This run uses the ASAP7 PDK with modified .lib files. The gates' delay, capacitance and power values were changed, so the results differ from those of the original ASAP7. The other PDK files (.lef, .gds, wire RC) are unchanged.

`src/rtl/median3x3_core.sv`:
```
// 3x3 median responder: captures a window under a 4-phase handshake,
// sorts it with a 9-pass odd-even transposition network, returns r[4].
module median3x3_core #(
  parameter int DATA_W   = 8,
  parameter int N_TAPS   = 9,
  parameter int N_PASSES = 9
) (
  input  logic              clk_i,
  input  logic              rst_i,
  input  logic              en_i,
  input  logic [DATA_W-1:0] data_i_0,
  input  logic [DATA_W-1:0] data_i_1,
  input  logic [DATA_W-1:0] data_i_2,
  input  logic [DATA_W-1:0] data_i_3,
  input  logic [DATA_W-1:0] data_i_4,
  input  logic [DATA_W-1:0] data_i_5,
  input  logic [DATA_W-1:0] data_i_6,
  input  logic [DATA_W-1:0] data_i_7,
  input  logic [DATA_W-1:0] data_i_8,
  output logic [DATA_W-1:0] data_o,
  output logic              sonuc_done,
  output logic              busy_o
);

  typedef enum logic [1:0] {
    IDLE,
    SORT,
    DONE
  } state_t;

  state_t            state_q, state_d;
  logic [3:0]        pass_q, pass_d;
  logic [DATA_W-1:0] r_q [N_TAPS];
  logic [DATA_W-1:0] r_d [N_TAPS];
  logic [DATA_W-1:0] net [N_TAPS];
  logic [DATA_W-1:0] din [N_TAPS];
  logic [DATA_W-1:0] data_q, data_d;
  logic              done_q, done_d;
  logic [DATA_W-1:0] tmp;

  assign din[0] = data_i_0;
  assign din[1] = data_i_1;
  assign din[2] = data_i_2;
  assign din[3] = data_i_3;
  assign din[4] = data_i_4;
  assign din[5] = data_i_5;
  assign din[6] = data_i_6;
  assign din[7] = data_i_7;
  assign din[8] = data_i_8;

  // Pairs starting at an index with the pass parity are disjoint,
  // so exchanging them in sequence equals a parallel pass.
  always_comb begin
    net = r_q;
    tmp = '0;
    for (int k = 0; k < N_TAPS - 1; k++) begin
      if (1'(k) == pass_q[0] && net[k] > net[k+1]) begin
        tmp      = net[k];
        net[k]   = net[k+1];
        net[k+1] = tmp;
      end
    end
  end

  always_comb begin
    state_d = state_q;
    pass_d  = pass_q;
    r_d     = r_q;
    data_d  = data_q;
    done_d  = done_q;
    unique case (state_q)
      IDLE: begin
        if (en_i) begin
          r_d     = din;
          pass_d  = '0;
          state_d = SORT;
        end
      end
      SORT: begin
        r_d = net;
        if (pass_q == 4'(N_PASSES - 1)) begin
          data_d  = net[4];
          done_d  = 1'b1;
          state_d = DONE;
        end else begin
          pass_d = pass_q + 4'd1;
        end
      end
      DONE: begin
        if (!en_i) begin
          done_d  = 1'b0;
          state_d = IDLE;
        end
      end
      default: state_d = IDLE;
    endcase
  end

  always_ff @(posedge clk_i) begin
    if (!rst_i) begin
      state_q <= IDLE;
      pass_q  <= '0;
      data_q  <= '0;
      done_q  <= 1'b0;
      for (int i = 0; i < N_TAPS; i++) r_q[i] <= '0;
    end else begin
      state_q <= state_d;
      pass_q  <= pass_d;
      data_q  <= data_d;
      done_q  <= done_d;
      r_q     <= r_d;
    end
  end

  assign data_o     = data_q;
  assign sonuc_done = done_q;
  assign busy_o     = (state_q != IDLE);

endmodule

```
`config.mk`:
```
export PLATFORM = asap7
export DESIGN_NAME = median3x3_core
export DESIGN_NICKNAME = d
export VERILOG_FILES = /design/src/rtl/median3x3_core.sv
export SDC_FILE = /design/constraint.sdc
export NUM_CORES = 1
export LEC_CHECK = 0
export ABC_AREA = 1
export BC_NLDM_LIB_FILES = /design/modified/asap7sc7p5t_AO_RVT_FF_nldm_211120.lib /design/modified/asap7sc7p5t_INVBUF_RVT_FF_nldm_220122.lib /design/modified/asap7sc7p5t_OA_RVT_FF_nldm_211120.lib /design/modified/asap7sc7p5t_SIMPLE_RVT_FF_nldm_211120.lib /design/modified/asap7sc7p5t_SEQ_RVT_FF_nldm_220123.lib
export BUFFER_PORTS_ARGS = -buffer_cell BUFx4_ASAP7_75t_R
export CAP_MARGIN = 10
export CORE_UTILIZATION = 35
export CORNER = BC
export CTS_BUF_LIST = BUFx8_ASAP7_75t_R
export DETAILED_ROUTE_END_ITERATION = 10
export PLACE_DENSITY = 0.52
export SETUP_SLACK_MARGIN = 15.0
export SYNTH_ARGS = -nofsm -noshare
export SYNTH_HDL_FRONTEND = slang
export SYNTH_SLANG_ARGS = --single-unit
export TNS_END_PERCENT = 10
```
`constraint.sdc`:
```
# times in ps, capacitances in fF
create_clock -name clk_i -period 1770 [get_ports clk_i]
set_input_delay 177 -clock clk_i [delete_from_list [all_inputs] [get_ports clk_i]]
set_output_delay 177 -clock clk_i [all_outputs]
set_load 2 [all_outputs]
```
`asap7_excerpts/config.mk`:
```
# From asap7/config.mk (excerpt)
# The design's config.mk overrides what is set with ?=.
export DONT_USE_CELLS          = *x1p*_ASAP7* *xp*_ASAP7*
export DONT_USE_CELLS          += SDF* ICG*
export IO_PLACER_H             ?= M4
export IO_PLACER_V             ?= M5
export PLACE_DENSITY ?= 0.60
export MIN_ROUTING_LAYER       ?= M2
export MIN_CLK_ROUTING_LAYER   ?= M4
export MAX_ROUTING_LAYER       ?= M7
```
`asap7_excerpts/tech.lef`:
```
# From asap7/lef/asap7_tech_1x_201209.lef (excerpt)
LAYER M1
  TYPE ROUTING ;
  DIRECTION VERTICAL ;
  PITCH 0.036 ;
  WIDTH 0.018 ;
END M1
LAYER M2
  TYPE ROUTING ;
  DIRECTION HORIZONTAL ;
  WIDTH 0.018 ;
  PITCH 0.045 0.036 ;
END M2
LAYER M3
  TYPE ROUTING ;
  DIRECTION VERTICAL ;
  PITCH 0.036 ;
  WIDTH 0.018 ;
END M3
LAYER M4
  TYPE ROUTING ;
  DIRECTION HORIZONTAL ;
  PITCH 0.048 ;
  WIDTH 0.024 ;
END M4
LAYER M5
  TYPE ROUTING ;
  DIRECTION VERTICAL ;
  PITCH 0.048 ;
  WIDTH 0.024 ;
END M5
LAYER M6
  TYPE ROUTING ;
  DIRECTION HORIZONTAL ;
  PITCH 0.064 ;
  WIDTH 0.032 ;
END M6
LAYER M7
  TYPE ROUTING ;
  DIRECTION VERTICAL ;
  PITCH 0.064 ;
  WIDTH 0.032 ;
  TYPE ROUTING ;
  DIRECTION VERTICAL ;
END M7
# From asap7/lef/asap7sc7p5t_28_R_1x_220121a.lef (excerpt)
SITE asap7sc7p5t
  CLASS CORE ;
  SIZE 0.054 BY 0.270 ;
END asap7sc7p5t
```
`asap7_excerpts/setRC.tcl`:
```
# From asap7/setRC.tcl (excerpt)
# kohm/um and fF/um, for estimates until the routed wires are extracted.
set_layer_rc -layer M2 -resistance 4.62311E-02 -capacitance 1.84542E-01
set_layer_rc -layer M3 -resistance 3.63251E-02 -capacitance 1.53955E-01
set_layer_rc -layer M4 -resistance 2.03083E-02 -capacitance 1.89434E-01
set_layer_rc -layer M5 -resistance 1.93005E-02 -capacitance 1.71593E-01
set_layer_rc -layer M6 -resistance 1.18619E-02 -capacitance 1.76146E-01
set_layer_rc -layer M7 -resistance 1.25311E-02 -capacitance 1.47030E-01
set_wire_rc -signal -resistance 3.23151E-02 -capacitance 1.73323E-01
set_wire_rc -clock -resistance 5.13971E-02 -capacitance 1.44549E-01
```
`asap7_excerpts/modified/cells.lib`:
```
/* modified .lib (not the original values) */
/* Excerpt of the modified library that the flow read. It holds, for a selection of cell families,
   the type with the most instances after synthesis of the first run. It also covers part of the
   worst setup path after layout of the first run. Some of that path's arcs have their delay table,
   with only the index points near the path's slews and loads. Further tables are examples, with
   their first few index points only. All files have the units and conditions of the first. Other
   cells, attributes and tables are omitted. */
/* /design/modified/asap7sc7p5t_AO_RVT_FF_nldm_211120.lib (modified) */
library (asap7sc7p5t_AO_RVT_FF_nldm_211120) {
  delay_model : table_lookup;
  capacitive_load_unit (1,ff);
  leakage_power_unit : "1pW";
  time_unit : "1ps";
  voltage_unit : "1V";
  nom_voltage : 0.77;
  lu_table_template (delay_template_7x7_x1) {
    variable_1 : input_net_transition;
    variable_2 : total_output_net_capacitance;
  }
  power_lut_template (power_template_7x7_x1) {
    variable_1 : input_transition_time;
    variable_2 : total_output_net_capacitance;
  }
  cell (AO21x1_ASAP7_75t_R) {
    area : 0.08748;
    leakage_power () {
      value : 53.3098;
    }
    pin (Y) {
      direction : output;
      function : "(A1 * A2) + (B)";
      internal_power () {
        related_pin : "B";
        when : "(!A1 * !A2)";
        rise_power (power_template_7x7_x1) {
          index_1 ("5, 10");
          index_2 ("0.72, 1.44");
          values ( \
            "0.125809, 0.131727", \
            "0.119768, 0.124638" \
          );
        }
      }
    }
    pin (A1) {
      direction : input;
      capacitance : 0.79981;
    }
    pin (A2) {
      direction : input;
      capacitance : 0.818083;
    }
    pin (B) {
      direction : input;
      capacitance : 0.818457;
    }
  }
  cell (AOI21x1_ASAP7_75t_R) {
    area : 0.11664;
    pin (Y) {
      direction : output;
      function : "(!A1 * !B) + (!A2 * !B)";
      timing () {
        related_pin : "A2";
        timing_sense : negative_unate;
        timing_type : combinational;
        cell_rise (delay_template_7x7_x1) {
          index_1 ("10, 20");
          index_2 ("0.72, 1.44, 2.88, 5.76, 11.52, 23.04");
          values ( \
            "6.05507, 7.35733, 9.90895, 14.9514, 25.0609, 45.1659", \
            "7.3033, 8.80792, 11.5664, 16.6587, 26.7535, 46.848" \
          );
        }
      }
    }
    pin (A1) {
      direction : input;
      capacitance : 1.59933;
    }
    pin (A2) {
      direction : input;
      capacitance : 1.4058;
    }
    pin (B) {
      direction : input;
      capacitance : 1.60169;
    }
  }
}
/* /design/modified/asap7sc7p5t_INVBUF_RVT_FF_nldm_220122.lib (modified) */
library (asap7sc7p5t_INVBUF_RVT_FF_nldm_211120) {
  lu_table_template (delay_template_7x7_x1) {
    variable_1 : input_net_transition;
    variable_2 : total_output_net_capacitance;
  }
  cell (BUFx2_ASAP7_75t_R) {
    area : 0.0729;
    leakage_power () {
      value : 66.9735;
    }
    pin (Y) {
      direction : output;
      function : "A";
      timing () {
        related_pin : "A";
        timing_sense : positive_unate;
        timing_type : combinational;
        cell_rise (delay_template_7x7_x1) {
          index_1 ("5, 10");
          index_2 ("1.44, 2.88");
          values ( \
            "11.5497, 13.6312", \
            "12.9375, 15.0137" \
          );
        }
      }
    }
    pin (A) {
      direction : input;
      capacitance : 0.669369;
    }
  }
  cell (INVx1_ASAP7_75t_R) {
    area : 0.04374;
    leakage_power () {
      value : 20.5482;
    }
    pin (Y) {
      direction : output;
      function : "!A";
      timing () {
        related_pin : "A";
        timing_sense : negative_unate;
        timing_type : combinational;
        cell_fall (delay_template_7x7_x1) {
          index_1 ("40, 80");
          index_2 ("11.52, 23.04");
          values ( \
            "34.3618, 56.6763", \
            "44.5494, 67.298" \
          );
        }
      }
    }
    pin (A) {
      direction : input;
      capacitance : 0.642693;
    }
  }
}
/* /design/modified/asap7sc7p5t_OA_RVT_FF_nldm_211120.lib (modified) */
library (asap7sc7p5t_OA_RVT_FF_nldm_211120) {
  lu_table_template (delay_template_7x7_x1) {
    variable_1 : input_net_transition;
    variable_2 : total_output_net_capacitance;
  }
  cell (OA21x2_ASAP7_75t_R) {
    area : 0.10206;
    leakage_power () {
      value : 52.0929;
    }
    pin (Y) {
      direction : output;
      function : "(A1 * B) + (A2 * B)";
      timing () {
        related_pin : "A1";
        timing_sense : positive_unate;
        timing_type : combinational;
        cell_rise (delay_template_7x7_x1) {
          index_1 ("5, 10, 20");
          index_2 ("1.44, 2.88");
          values ( \
            "14.3599, 16.6833", \
            "15.7017, 18.0256", \
            "18.2743, 20.5743" \
          );
        }
      }
    }
    pin (A1) {
      direction : input;
      capacitance : 0.760579;
    }
    pin (A2) {
      direction : input;
      capacitance : 0.797643;
    }
    pin (B) {
      direction : input;
      capacitance : 0.782675;
    }
  }
}
/* /design/modified/asap7sc7p5t_SIMPLE_RVT_FF_nldm_211120.lib (modified) */
library (asap7sc7p5t_SIMPLE_RVT_FF_nldm_250407) {
  lu_table_template (delay_template_7x7) {
    variable_1 : input_net_transition;
    variable_2 : total_output_net_capacitance;
  }
  power_lut_template (power_template_7x7) {
    variable_1 : input_transition_time;
    variable_2 : total_output_net_capacitance;
  }
  cell (AND2x2_ASAP7_75t_R) {
    area : 0.08748;
    cell_leakage_power : 52.092;
    leakage_power () {
      value : 52.092;
    }
    pin (Y) {
      direction : output;
      function : "(A * B)";
    }
    pin (A) {
      direction : input;
      capacitance : 0.559872;
    }
    pin (B) {
      direction : input;
      capacitance : 0.571241;
    }
  }
  cell (AND3x1_ASAP7_75t_R) {
    area : 0.08748;
    pin (Y) {
      direction : output;
      function : "(A * B * C)";
      timing () {
        related_pin : "C";
        timing_sense : positive_unate;
        timing_type : combinational;
        cell_rise (delay_template_7x7) {
          index_1 ("40, 80, 160");
          index_2 ("5.76, 11.52");
          values ( \
            "23.0939, 32.9052", \
            "24.9091, 34.7859", \
            "27.5939, 37.5066" \
          );
        }
      }
    }
    pin (A) {
      direction : input;
      capacitance : 0.646789;
    }
    pin (B) {
      direction : input;
      capacitance : 0.606323;
    }
    pin (C) {
      direction : input;
      capacitance : 0.638963;
    }
  }
  cell (MAJx2_ASAP7_75t_R) {
    area : 0.13122;
    cell_leakage_power : 90.0204;
    leakage_power () {
      value : 90.0204;
    }
    pin (Y) {
      direction : output;
      function : "(A * B) + (A * C) + (B * C)";
      timing () {
        related_pin : "A";
        timing_sense : positive_unate;
        timing_type : combinational;
        cell_rise (delay_template_7x7) {
          index_1 ("5, 10, 20");
          index_2 ("1.44, 2.88");
          values ( \
            "10.2149, 11.7953", \
            "11.1027, 12.6807", \
            "12.8589, 14.4322" \
          );
        }
      }
    }
    pin (A) {
      direction : input;
      capacitance : 0.66669;
    }
    pin (B) {
      direction : input;
      capacitance : 1.26321;
    }
    pin (C) {
      direction : input;
      capacitance : 1.08783;
    }
  }
  cell (NAND2x1_ASAP7_75t_R) {
    area : 0.08748;
    cell_leakage_power : 26.2882;
    leakage_power () {
      value : 26.2882;
    }
    pin (Y) {
      direction : output;
      function : "(!A) + (!B)";
      timing () {
        related_pin : "B";
        timing_sense : negative_unate;
        timing_type : combinational;
        cell_fall (delay_template_7x7) {
          index_1 ("5, 10, 20");
          index_2 ("1.44, 2.88, 5.76, 11.52");
          values ( \
            "3.7014, 5.3574, 8.62456, 15.1166", \
            "4.50624, 6.19718, 9.47234, 15.9849", \
            "5.57686, 7.74133, 11.1862, 17.7017" \
          );
        }
      }
      internal_power () {
        related_pin : "B";
        rise_power (power_template_7x7) {
          index_1 ("5, 10, 20");
          index_2 ("0.72, 1.44, 2.88");
          values ( \
            "0.282301, 0.308647, 0.332752", \
            "0.257475, 0.280333, 0.306919", \
            "0.248699, 0.262373, 0.280718" \
          );
        }
      }
    }
    pin (A) {
      direction : input;
      capacitance : 1.31636;
    }
    pin (B) {
      direction : input;
      capacitance : 1.31827;
    }
  }
  cell (NOR2x1_ASAP7_75t_R) {
    area : 0.08748;
    cell_leakage_power : 23.3952;
    leakage_power () {
      value : 23.3952;
    }
    pin (Y) {
      direction : output;
      function : "(!A * !B)";
      timing () {
        related_pin : "A";
        timing_sense : negative_unate;
        timing_type : combinational;
        cell_fall (delay_template_7x7) {
          index_1 ("10, 20");
          index_2 ("2.88, 5.76, 11.52");
          values ( \
            "10.5803, 15.8024, 26.1233", \
            "13.0006, 18.2548, 28.5883" \
          );
        }
      }
    }
    pin (A) {
      direction : input;
      capacitance : 1.47074;
    }
    pin (B) {
      direction : input;
      capacitance : 1.49066;
    }
  }
  cell (OR2x2_ASAP7_75t_R) {
    area : 0.08748;
    cell_leakage_power : 84.3712;
    leakage_power () {
      value : 84.3712;
    }
    pin (Y) {
      direction : output;
      function : "(A) + (B)";
      timing () {
        related_pin : "A";
        timing_sense : positive_unate;
        timing_type : combinational;
        cell_rise (delay_template_7x7) {
          index_1 ("5, 10, 20");
          index_2 ("1.44, 2.88, 5.76");
          values ( \
            "9.14157, 10.649, 13.3063", \
            "10.1404, 11.6439, 14.3062", \
            "12.023, 13.5264, 16.1816" \
          );
        }
      }
    }
    pin (A) {
      direction : input;
      capacitance : 0.740614;
    }
    pin (B) {
      direction : input;
      capacitance : 0.737934;
    }
  }
  cell (XNOR2x2_ASAP7_75t_R) {
    area : 0.16038;
    cell_leakage_power : 74.0952;
    leakage_power () {
      value : 74.0952;
    }
    pin (Y) {
      direction : output;
      function : "(A * B) + (!A * !B)";
      timing () {
        related_pin : "A";
        timing_sense : non_unate;
        timing_type : combinational;
        cell_rise (delay_template_7x7) {
          index_1 ("5, 10, 20");
          index_2 ("1.44, 2.88");
          values ( \
            "18.0397, 20.0123", \
            "19.0449, 21.0222", \
            "20.8042, 22.779" \
          );
        }
      }
    }
    pin (A) {
      direction : input;
      capacitance : 1.08224;
    }
    pin (B) {
      direction : input;
      capacitance : 1.01434;
    }
  }
}
/* /design/modified/asap7sc7p5t_SEQ_RVT_FF_nldm_220123.lib (modified) */
library (asap7sc7p5t_SEQ_RVT_FF_nldm_220123) {
  lu_table_template (delay_template_7x7) {
    variable_1 : input_net_transition;
    variable_2 : total_output_net_capacitance;
  }
  power_lut_template (passive_power_template_7x1) {
    variable_1 : input_transition_time;
  }
  cell (DFFHQNx1_ASAP7_75t_R) {
    area : 0.2916;
    leakage_power () {
      value : 105.489;
    }
    pin (QN) {
      direction : output;
      function : "IQN";
      timing () {
        related_pin : "CLK";
        timing_sense : non_unate;
        timing_type : rising_edge;
        cell_rise (delay_template_7x7) {
          index_1 ("5, 10, 20, 40");
          index_2 ("5.76, 11.52, 23.04, 46.08");
          values ( \
            "35.1217, 45.9733, 66.6496, 107.652", \
            "36.1823, 47.0429, 67.7113, 108.707", \
            "37.9364, 48.7871, 69.462, 110.464", \
            "40.4584, 51.3091, 71.9868, 112.982" \
          );
        }
      }
    }
    pin (CLK) {
      direction : input;
      capacitance : 0.631632;
      internal_power () {
        when : "(!D * !QN)";
        fall_power (passive_power_template_7x1) {
          index_1 ("5, 10");
          values ( \
            "0.481759, 0.47787" \
          );
        }
      }
    }
    pin (D) {
      direction : input;
      capacitance : 0.751833;
    }
    ff (IQN,IQNN) {
      clocked_on : "CLK";
      next_state : "!D";
    }
  }
}
```
# results with the modified .lib
# Use of the excerpt's cells after synthesis of the first run
[synth_cells_by_type]
columns = ["lib_cell", "count", "area_um2"]
rows = [
  ["NAND2x1", 308, 26.944],
  ["INVx1", 135, 5.905],
  ["AO21x1", 134, 11.722],
  ["OA21x2", 103, 10.512],
  ["AOI21x1", 95, 11.081],
  ["DFFHQNx1", 87, 25.369],
  ["AND2x2", 43, 3.762],
  ["BUFx2", 41, 2.989],
  ["AND3x1", 29, 2.537],
  ["MAJx2", 21, 2.756],
  ["NOR2x1", 20, 1.750],
  ["XNOR2x2", 2, 0.321],
  ["OR2x2", 2, 0.175],
  ["types not in the excerpt (20)", 237, 36.013],
  ["total", 1257, 141.834],
]

# Cell delays on the worst setup path of the routed design of the first run
# Extracted parasitics: loads include the wires, and delays are computed at the effective capacitance, not at the whole load.
[layout_path_start]
path_kind = "register to register"
launch_clock_arrival_ps = 40.9
[layout_path_arcs]
columns = ["lib_cell", "arc", "edges", "wire_delay_in_ps", "in_slew_ps", "load_cap_fF", "arc_delay_ps"]
rows = [
  ["DFFHQNx1", "CLK->QN", "rise->rise", 0.0, 14.3, 12.39, 48.4],
  ["INVx1", "A->Y", "rise->fall", 2.4, 57.2, 12.72, 40.2],
  ["AOI21x1", "B->Y", "fall->rise", 2.5, 62.8, 15.16, 42.9],
  ["NAND2x2", "A->Y", "rise->fall", 0.4, 69.3, 18.34, 17.6],
  ["NAND2x1", "B->Y", "fall->rise", 2.5, 34.0, 3.16, 12.2],
  ["NAND2x1", "B->Y", "rise->fall", 0.2, 15.6, 3.53, 7.7],
  ["NAND2x1", "B->Y", "fall->rise", 0.2, 11.5, 1.47, 5.8],
  ["NAND2x1", "B->Y", "rise->fall", 0.1, 8.6, 2.88, 5.9],
  ["NAND2x1", "A->Y", "fall->rise", 0.3, 9.3, 3.71, 9.5],
  ["NOR2x2", "A->Y", "rise->fall", 0.4, 15.7, 3.01, 9.2],
  ["AOI21x1", "A1->Y", "fall->rise", 0.2, 10.4, 16.90, 32.7],
  ["NAND2x2", "A->Y", "rise->fall", 2.6, 76.8, 29.69, 25.4],
  ["[42 not listed]", "--", "--", "--", "--", "--", "--"],
  ["AOI21x1", "A2->Y", "fall->rise", 0.3, 14.5, 14.70, 29.9],
  ["NAND2x2", "A->Y", "rise->fall", 2.2, 69.2, 25.54, 20.5],
  ["NAND2x1", "B->Y", "fall->rise", 3.9, 43.0, 3.95, 14.8],
  ["NAND2x1", "A->Y", "rise->fall", 0.4, 19.3, 3.58, 7.9],
  ["NAND2x1", "B->Y", "fall->rise", 0.3, 12.0, 1.37, 5.7],
  ["NAND2x1", "B->Y", "rise->fall", 0.1, 9.3, 1.59, 4.5],
  ["NAND2x1", "A->Y", "fall->rise", 0.2, 6.1, 2.22, 6.8],
  ["NOR2x1", "A->Y", "rise->fall", 0.2, 10.3, 2.93, 10.6],
  ["AOI21x1", "A2->Y", "fall->rise", 0.3, 14.9, 20.69, 40.0],
  ["AND3x1", "C->Y", "rise->rise", 4.0, 92.5, 11.51, 34.4],
  ["AOI21x1", "A2->Y", "rise->fall", 1.6, 49.1, 1.48, 9.0],
  ["AOI21x1", "A2->Y", "fall->rise", 0.1, 11.6, 0.79, 6.4],
]
[layout_path_end]
t_arrival_ps = 1053.5
required_time_ps = 1801.6
path_slack_ps = 748.1

# results with the modified .lib
==> results of run 1 <==
==> worst min-delay path by stage <==
stage                     end      start  cells after the start
floorplan           data_o[3]  data_o[3]                      2
global placement    data_o[6]  data_o[6]                      2
detailed placement  data_o[7]  data_o[7]                      2
CTS                 data_o[7]  data_o[7]                      2
global route        data_o[5]  data_o[5]                      2
finish              data_o[5]  data_o[5]                      2
==> state kept, by name (all words and copies together), names as in the netlist <==
name / flops
data_o: 8
pass_q: 4
r_q: 72
sonuc_done: 1
state_q: 2
==> layout make-up <==
| class | count | area share, % |
|---|---|---|
| tap | 148 | 2.848 |
| sequential | 87 | 16.74 |
| inverter | 143 | 4.273 |
| clock buffer | 9 | 1.039 |
| multi-input combinational | 967 | 68.66 |
| clock inverter | 6 | 0.2791 |
| timing repair buffer | 90 | 6.159 |
==> routing by layer <==
layer | GRT usage, % | vias up | wire length [um]
M5 | 1.423 | 0 | 67
M4 | 1.817 | 65 | 166
M6 | 0 | 0 | 0
M1 | - | 4238 | -
M2 | 19.62 | 5690 | 1433
M3 | 18.81 | 350 | 1806
M7 | 0 | - | 0
==> layout by cell type (no fill, tap or decap), drive strengths merged, types with 7 or more instances in the layout <==
master	instances
AND2	45
AND3	29
AO21	134
AO32	7
AOI21	95
BUF	99
DFFHQN	87
INV	149
MAJ	21
NAND2	331
NAND3	157
NOR2	22
OA21	103
OAI21	10
==> power groups by stage <==
stage,Clock (mW),Combinational [mW],Sequential (mW)
3_5_place_dp,0,0.401,0.0714
3_3_place_gp,0,0.399,0.0717
6_report,0.0548,0.401,0.0699
2_1_floorplan,0,0.381,0.0687
5_1_grt,0.0585,0.417,0.0706
4_1_cts,0.0561,0.402,0.0700
==> tightest hold or removal path: stages, from the launching register on <==
cell and delay [ps]:
DFFHQNx1 26, AO21x1 10, AOI21x1 4
==> per-stage QoR <==
stage / instance area (um^2) / hold WS, ps / instances / utilization (%)
4_1_cts: 151.5 / 31.33 / 1450 / 37.75
3_3_place_gp: 149.1 / 30.98 / 1433 / 37.15
6_report: 151.5 / 31.24 / 1450 / 37.75
3_5_place_dp: 149.5 / 30.95 / 1435 / 37.25
5_1_grt: 151.5 / 32.43 / 1450 / 37.75
2_1_floorplan: 141.8 / 30.12 / 1257 / -
==> kinds of logic after synthesis <==
logic type,Yosys count
adder cells (fa/ha/maj),21
AO/OA/AOI/OAI,355
XOR/XNOR,3
flip-flops,87
buffers and inverters,203
AND/OR/NAND/NOR,588
==> results by group, run 1 <==
Pwr
  – Sw power: about 0.33 mW
  – Combinational share of power: 76.3%
  – PwrDens: roughly 3500 nW/um^2
  – Worst vdd ir: about 0.9 mV
  – Internal: around 0.20 mW
  – Total Power: 0.5256 mW
  – P_leak: 51.27 nW
  – Switch share: 62.65%
  – Sequential power share: 13.3%
  – Share of total power in the clock network: between 10% and 20%

Synthesis
  – Main combinational cell family by area after synthesis: simple AND/OR/NAND/NOR gates
  – Synth Instances: 1257
  – Async set-or-reset flop fraction in the synthesized netlist: 0%
  – Mapped Nets: between 1000 and 1500
  – Number of distinct library cells after synthesis: 33
  – XOR/XNOR Fraction of Synth Area: 0.3392%
  – Top area cells in the synthesized netlist: NAND2x1 19%, DFFHQNx1 18%, NAND3x1 18%
  – Library cell with the highest instance count after synthesis: NAND2x1
  – Synthesized area per cell: 0.1128 um^2
  – Yosys top cell by area: NAND2x1
  – Synth Flop Type: DFFHQNx1
  – Post-synth top area share: 19.00%
  – Total number of yosys warnings: 1
  – Yosys reg bits: 87
  – Seq/Total Area, Yosys: roughly 18%
  – Fraction of the mapped netlist area in adder cells: 1.943%
  – Post-synthesis simple-gate area fraction: a little under half
  – Synthesized area: 141.8 um^2
  – Post-synthesis compound-gate area fraction: 25.49%
  – Top cells by count, synth: 308 x NAND2x1, 156 x NAND3x1, 135 x INVx1, 134 x AO21x1, 103 x OA21x2

Critical path
  – CP endpoint kind: flip-flop
  – CP Launch Point: pass_q[0]
  – Critical path's top delay family: simple AND/OR/NAND/NOR gates
  – Worst setup endpoint: r_q[5]
  – Setup slack, reg-to-reg: about 750 ps
  – CP max stage cell: DFFHQNx1
  – Worst Path Required: roughly 1800 ps
  – Critical Path Max Stage Delay: between 40 and 50 ps
  – Critical path depth: 65
  – Worst Path Max Fanout: 20
  – Reg2Reg Depth: 65
  – RR Endpoint: r_q[5]
  – Crit Path Category: flip-flop to flip-flop
  – Critical path launch point type: flip-flop
  – Buf/Inv on CP: 4
  – Worst path arrival time: 1054 ps
  – Critical R2R Launch: pass_q[0]
  – CP dominant cell by count: NAND2x1

STA
  – F_max: 978.5 MHz
  – Finish-stage setup viols: 0
  – Fin. Hold Viols: 0
  – Final worst path period share: roughly 58%
  – RSZ-0062 raised after global routing: false
  – Setup TNS: 0 ps
  – Final Max Tran Viols: 0
  – Final WS setup: 748.1 ps
  – Post-layout minimum cycle time: 1022 ps
  – Skew final: 3.581 ps
  – Worst slew margin: about half
  – Slew @ Worst Pin: 157.8 ps

Floorplanning
  – Ports: 85
  – DIE HEIGHT: about 22 um
  – Chip Width: 22.13 um
  – Initial Util: between 30% and 40%
  – Core Rows: 74
  – Core area: 401.4 um^2
  – Die footprint: 489.7 um^2

Global routing
  – Grt ovf: 0
  – Global-route usage over all layers: 8.661%
  – First-pass GRT wire length: ~5.3 mm
  – Vias in the first global route: 9878
  – Pin count of the biggest net entering global routing: 54

Clock network
  – Clk slew on worst S/H paths: around 15 ps
  – H-tree depth: 3
  – Clock buffer depth: 2
  – TritonCTS clock tree: built
  – Post-CTS Setup Inserts: 0
  – Clk sinks: slightly below 90
  – Post-CTS Resized: 0
  – Worst skew pair latency: 41 ps
  – CTS Hold Bufs: 0
  – CTS Buf Count: 9
  – Clk root buf: BUFx8

Outcome
  – Status: complete, no violations

Layout
  – Nets: 1373
  – Area grow syn2layout: 6.826%
  – # fillers: 2091
  – Multi-input logic area: between 100 and 150 um^2
  – Share of cells above drive strength 1: 24.27%
  – Seq. cell area: 25.37 um^2
  – # diodes: 0

Worst hold path
  – Hold Crit Class: flip-flop to flip-flop

Detailed routing
  – DR pass1 iterations: 6
  – WL final: 3.473 mm
  – Antenna-violating nets left: 0
  – DR iter-0 viols: ~130
  – Routed WL per cell: between 2 and 2.5 um
  – DRC: 0
  – Via count: around 10000
  – Vias/cell: a little over 7

Placement
  – Place WS: between 700 and 800 ps
  – IO Port Bufs: 84
  – Final GP Congestion: 0.5782
  – Hpwl dp: 2.718 mm

Run
  – Maxcap violations: 0
No activity file was read; power rests on OpenSTA's default activity.
==> inputs of run 2 (changes only) <==
--- a/config.mk
+++ b/config.mk
@@ -13,7 +13,7 @@
 export CORNER = BC
 export CTS_BUF_LIST = BUFx8_ASAP7_75t_R
 export DETAILED_ROUTE_END_ITERATION = 10
-export PLACE_DENSITY = 0.52
+export PLACE_DENSITY = 0.54
 export SETUP_SLACK_MARGIN = 15.0
 export SYNTH_ARGS = -nofsm -noshare
 export SYNTH_HDL_FRONTEND = slang
==> constraint.sdc (replaced) <==
# times in ps, capacitances in fF
create_clock -name clk_i -period 890 [get_ports clk_i]
set_input_delay 89 -clock clk_i [delete_from_list [all_inputs] [get_ports clk_i]]
set_output_delay 89 -clock clk_i [all_outputs]
set_load 2 [all_outputs]
# results with the modified .lib
==> run 2 against run 1 <==
  * Global-route usage shrank 0.085 points
  * Register-to-register slack worse by 700 ps
  * First-iteration DRC count is 53% higher
  * Sequential cell count unchanged
  * Combinational power up 100%
  * Setup slack got worse by 700 ps
  * Via count is 2.8% higher
  * Clock skew is 1.1 ps higher
  * Count of clock-buffer cells in the layout is the same
==> results by group, run 2 (synthesized netlist as in run 1, its figures left out) <==
Floorplanning
  – Core area: approximately 400 um^2
  – Ports: 85
  – DIE HEIGHT: 22.13 um
  – Chip Width: around 22 um
  – Die footprint: slightly below 500 um^2
  – Initial Util: 35.34%
  – Core Rows: 74

Placement
  – Hpwl dp: 2.698 mm
  – Dpl cell area: 150.2 um^2
  – Final GP Congestion: 0.5682
  – IO Port Bufs: 84

Layout
  – Area grow syn2layout: 8.563%
  – Nets: 1397
  – Most common cell after layout, fill and taps aside: NAND2x1
  – # diodes: 0
  – Max reg flops: 72
  – Share of cells above drive strength 1: 25.87%
  – Post-Layout Inst Area: ~150 um^2
  – Most frequent cells in the layout: 307 x NAND2x1, 156 x NAND3x1, 134 x INVx1, 133 x AO21x1, 103 x OA21x2
  – Top reg by flops: r_q

Critical path
  – Reg2Reg Depth: 74
  – Critical Path Max Stage Delay: 35 ps
  – Worst Path Required: just over 900 ps
  – CP max stage cell: DFFHQNx1
  – Setup slack, reg-to-reg: 50 ps
  – Worst path arrival time: around 870 ps
  – RR Endpoint: r_q[7]
  – Buf/Inv on CP: 9
  – Critical path launch point type: flip-flop
  – Critical path's top delay family: simple AND/OR/NAND/NOR gates
  – Worst Path Max Fanout: 18
  – CP endpoint kind: flip-flop
  – Critical path depth: 74
  – CP dominant cell by count: NAND2x1
  – Critical R2R Launch: r_q[70]
  – Crit Path Category: flip-flop to flip-flop

Detailed routing
  – DR pass1 iterations: 4
  – Via count: 10640
  – DRC: 0
  – Vias/cell: about 7.2
  – M4 routed WL: 173 um
  – Routed WL per cell: 2.334 um
  – WL final: 3.440 mm
  – M3 routed WL: 1.782 mm
  – DR iter-0 viols: 191
  – Max Used Layer: M5
  – Antenna-violating nets left: 0
  – DRT M2 WL: 1.400 mm

STA
  – RSZ-0062 raised after global routing: false
  – Final Max Tran Viols: 0
  – Fin. Hold Viols: 0
  – Slew @ Worst Pin: 155.6 ps
  – Finish-stage setup viols: 0
  – Final worst path period share: 94.37%
  – F_max: 1191 MHz
  – Setup TNS: 0 ps
  – Skew final: 4.645 ps
  – Post-layout minimum cycle time: 839.9 ps
  – Worst slew margin: 51.38%

Clock network
  – CTS Hold Bufs: 0
  – CTS Buf Count: 9
  – H-tree depth: 3
  – Clk root buf: BUFx8
  – Worst skew pair latency: 43 ps
  – Clk slew on worst S/H paths: 14 ps
  – Clk sinks: 87
  – TritonCTS clock tree: built
  – Clock buffer depth: 2

Pwr
  – P_leak: 53.29 nW
  – PwrDens: 6912 nW/um^2
  – Worst vdd ir: 2.122 mV

Global routing
  – Vias in the first global route: 9825
  – Pin count of the biggest net entering global routing: 69
  – First-pass GRT wire length: 5.243 mm
  – Global-route usage over all layers: roughly 8.6%
  – Grt ovf: 0

Worst hold path
  – Worst Hold Endpoint: data_o[2]
  – Hold Path Origin: data_o[2]
  – Hold Crit Class: flip-flop to flip-flop
  – Hold Path Cell Cnt: 2

Outcome
  – Status: complete, no violations

Run
  – Maxcap violations: 0
## run 2: how the worst max path moves through the flow
| stage | end | start | slack, ps |
|---|---|---|---|
| 2_1_floorplan | r_q[7] | r_q[70] | 100 |
| 3_3_place_gp | r_q[6] | r_q[70] | 34 |
| 3_5_place_dp | r_q[6] | r_q[70] | 20 |
| 4_1_cts | r_q[6] | r_q[70] | 16 |
| 5_1_grt | r_q[15] | r_q[70] | 15 |
| 6_report | r_q[7] | r_q[70] | 50 |
## run 2: where the power goes
| group | leakage [nW] | switching [mW] | internal [mW] | total, mW |
|---|---|---|---|---|
| clock | 1.31 | 0.0689 | 0.0444 | 0.113 |
| combinational | 42.2 | 0.565 | 0.248 | 0.813 |
| sequential | 9.83 | 0.0265 | 0.112 | 0.138 |
| total | 53.3 | 0.661 | 0.404 | 1.06 |
## run 2: cell type report
cell class / instances / area (um^2)
fill: 2104 / 247.4
multi-input combinational: 967 / 104.1
sequential: 87 / 25.37
timing repair buffer: 114 / 11.61
inverter: 143 / 6.474
tap: 148 / 4.316
clock buffer: 9 / 1.575
clock inverter: 6 / 0.5395
## run 2: tightest hold or removal path, delay by kind of cell (launching register included)
kind	cells	cell delay (ps)
DFF	1	26
AOI/OAI and AO/OA	2	14
## run 2: metrics by stage
| step | util, % | instances | worst slack, ps | hold slack (ps) | power, mW |
|---|---|---|---|---|---|
| after floorplan | - | 1257 | 99.80 | 30.12 | 0.8947 |
| after global placement | 37.41 | 1445 | 33.75 | 30.99 | 0.9449 |
| after detailed placement | 37.41 | 1445 | 19.62 | 30.98 | 0.9466 |
| after CTS | 37.94 | 1460 | 15.69 | 31.38 | 1.061 |
| after global routing | 38.36 | 1474 | 14.75 | 32.09 | 1.104 |
| final | 38.36 | 1474 | 50.07 | 31.27 | 1.064 |
## run 2: per-layer routing
| metal | vias to the layer above | GRT usage (%) |
|---|---|---|
| M1 | 4286 | - |
| M2 | 5929 | 19.36 |
| M3 | 361 | 18.36 |
| M4 | 59 | 2.010 |
| M5 | 0 | 1.631 |
| M6 | 0 | 0 |
| M7 | - | 0 |
## run 2: repair_timing
action,CTS,global route
endpoints found under the setup margin,0,16
gates resized for setup,0,2
setup buffers,0,13
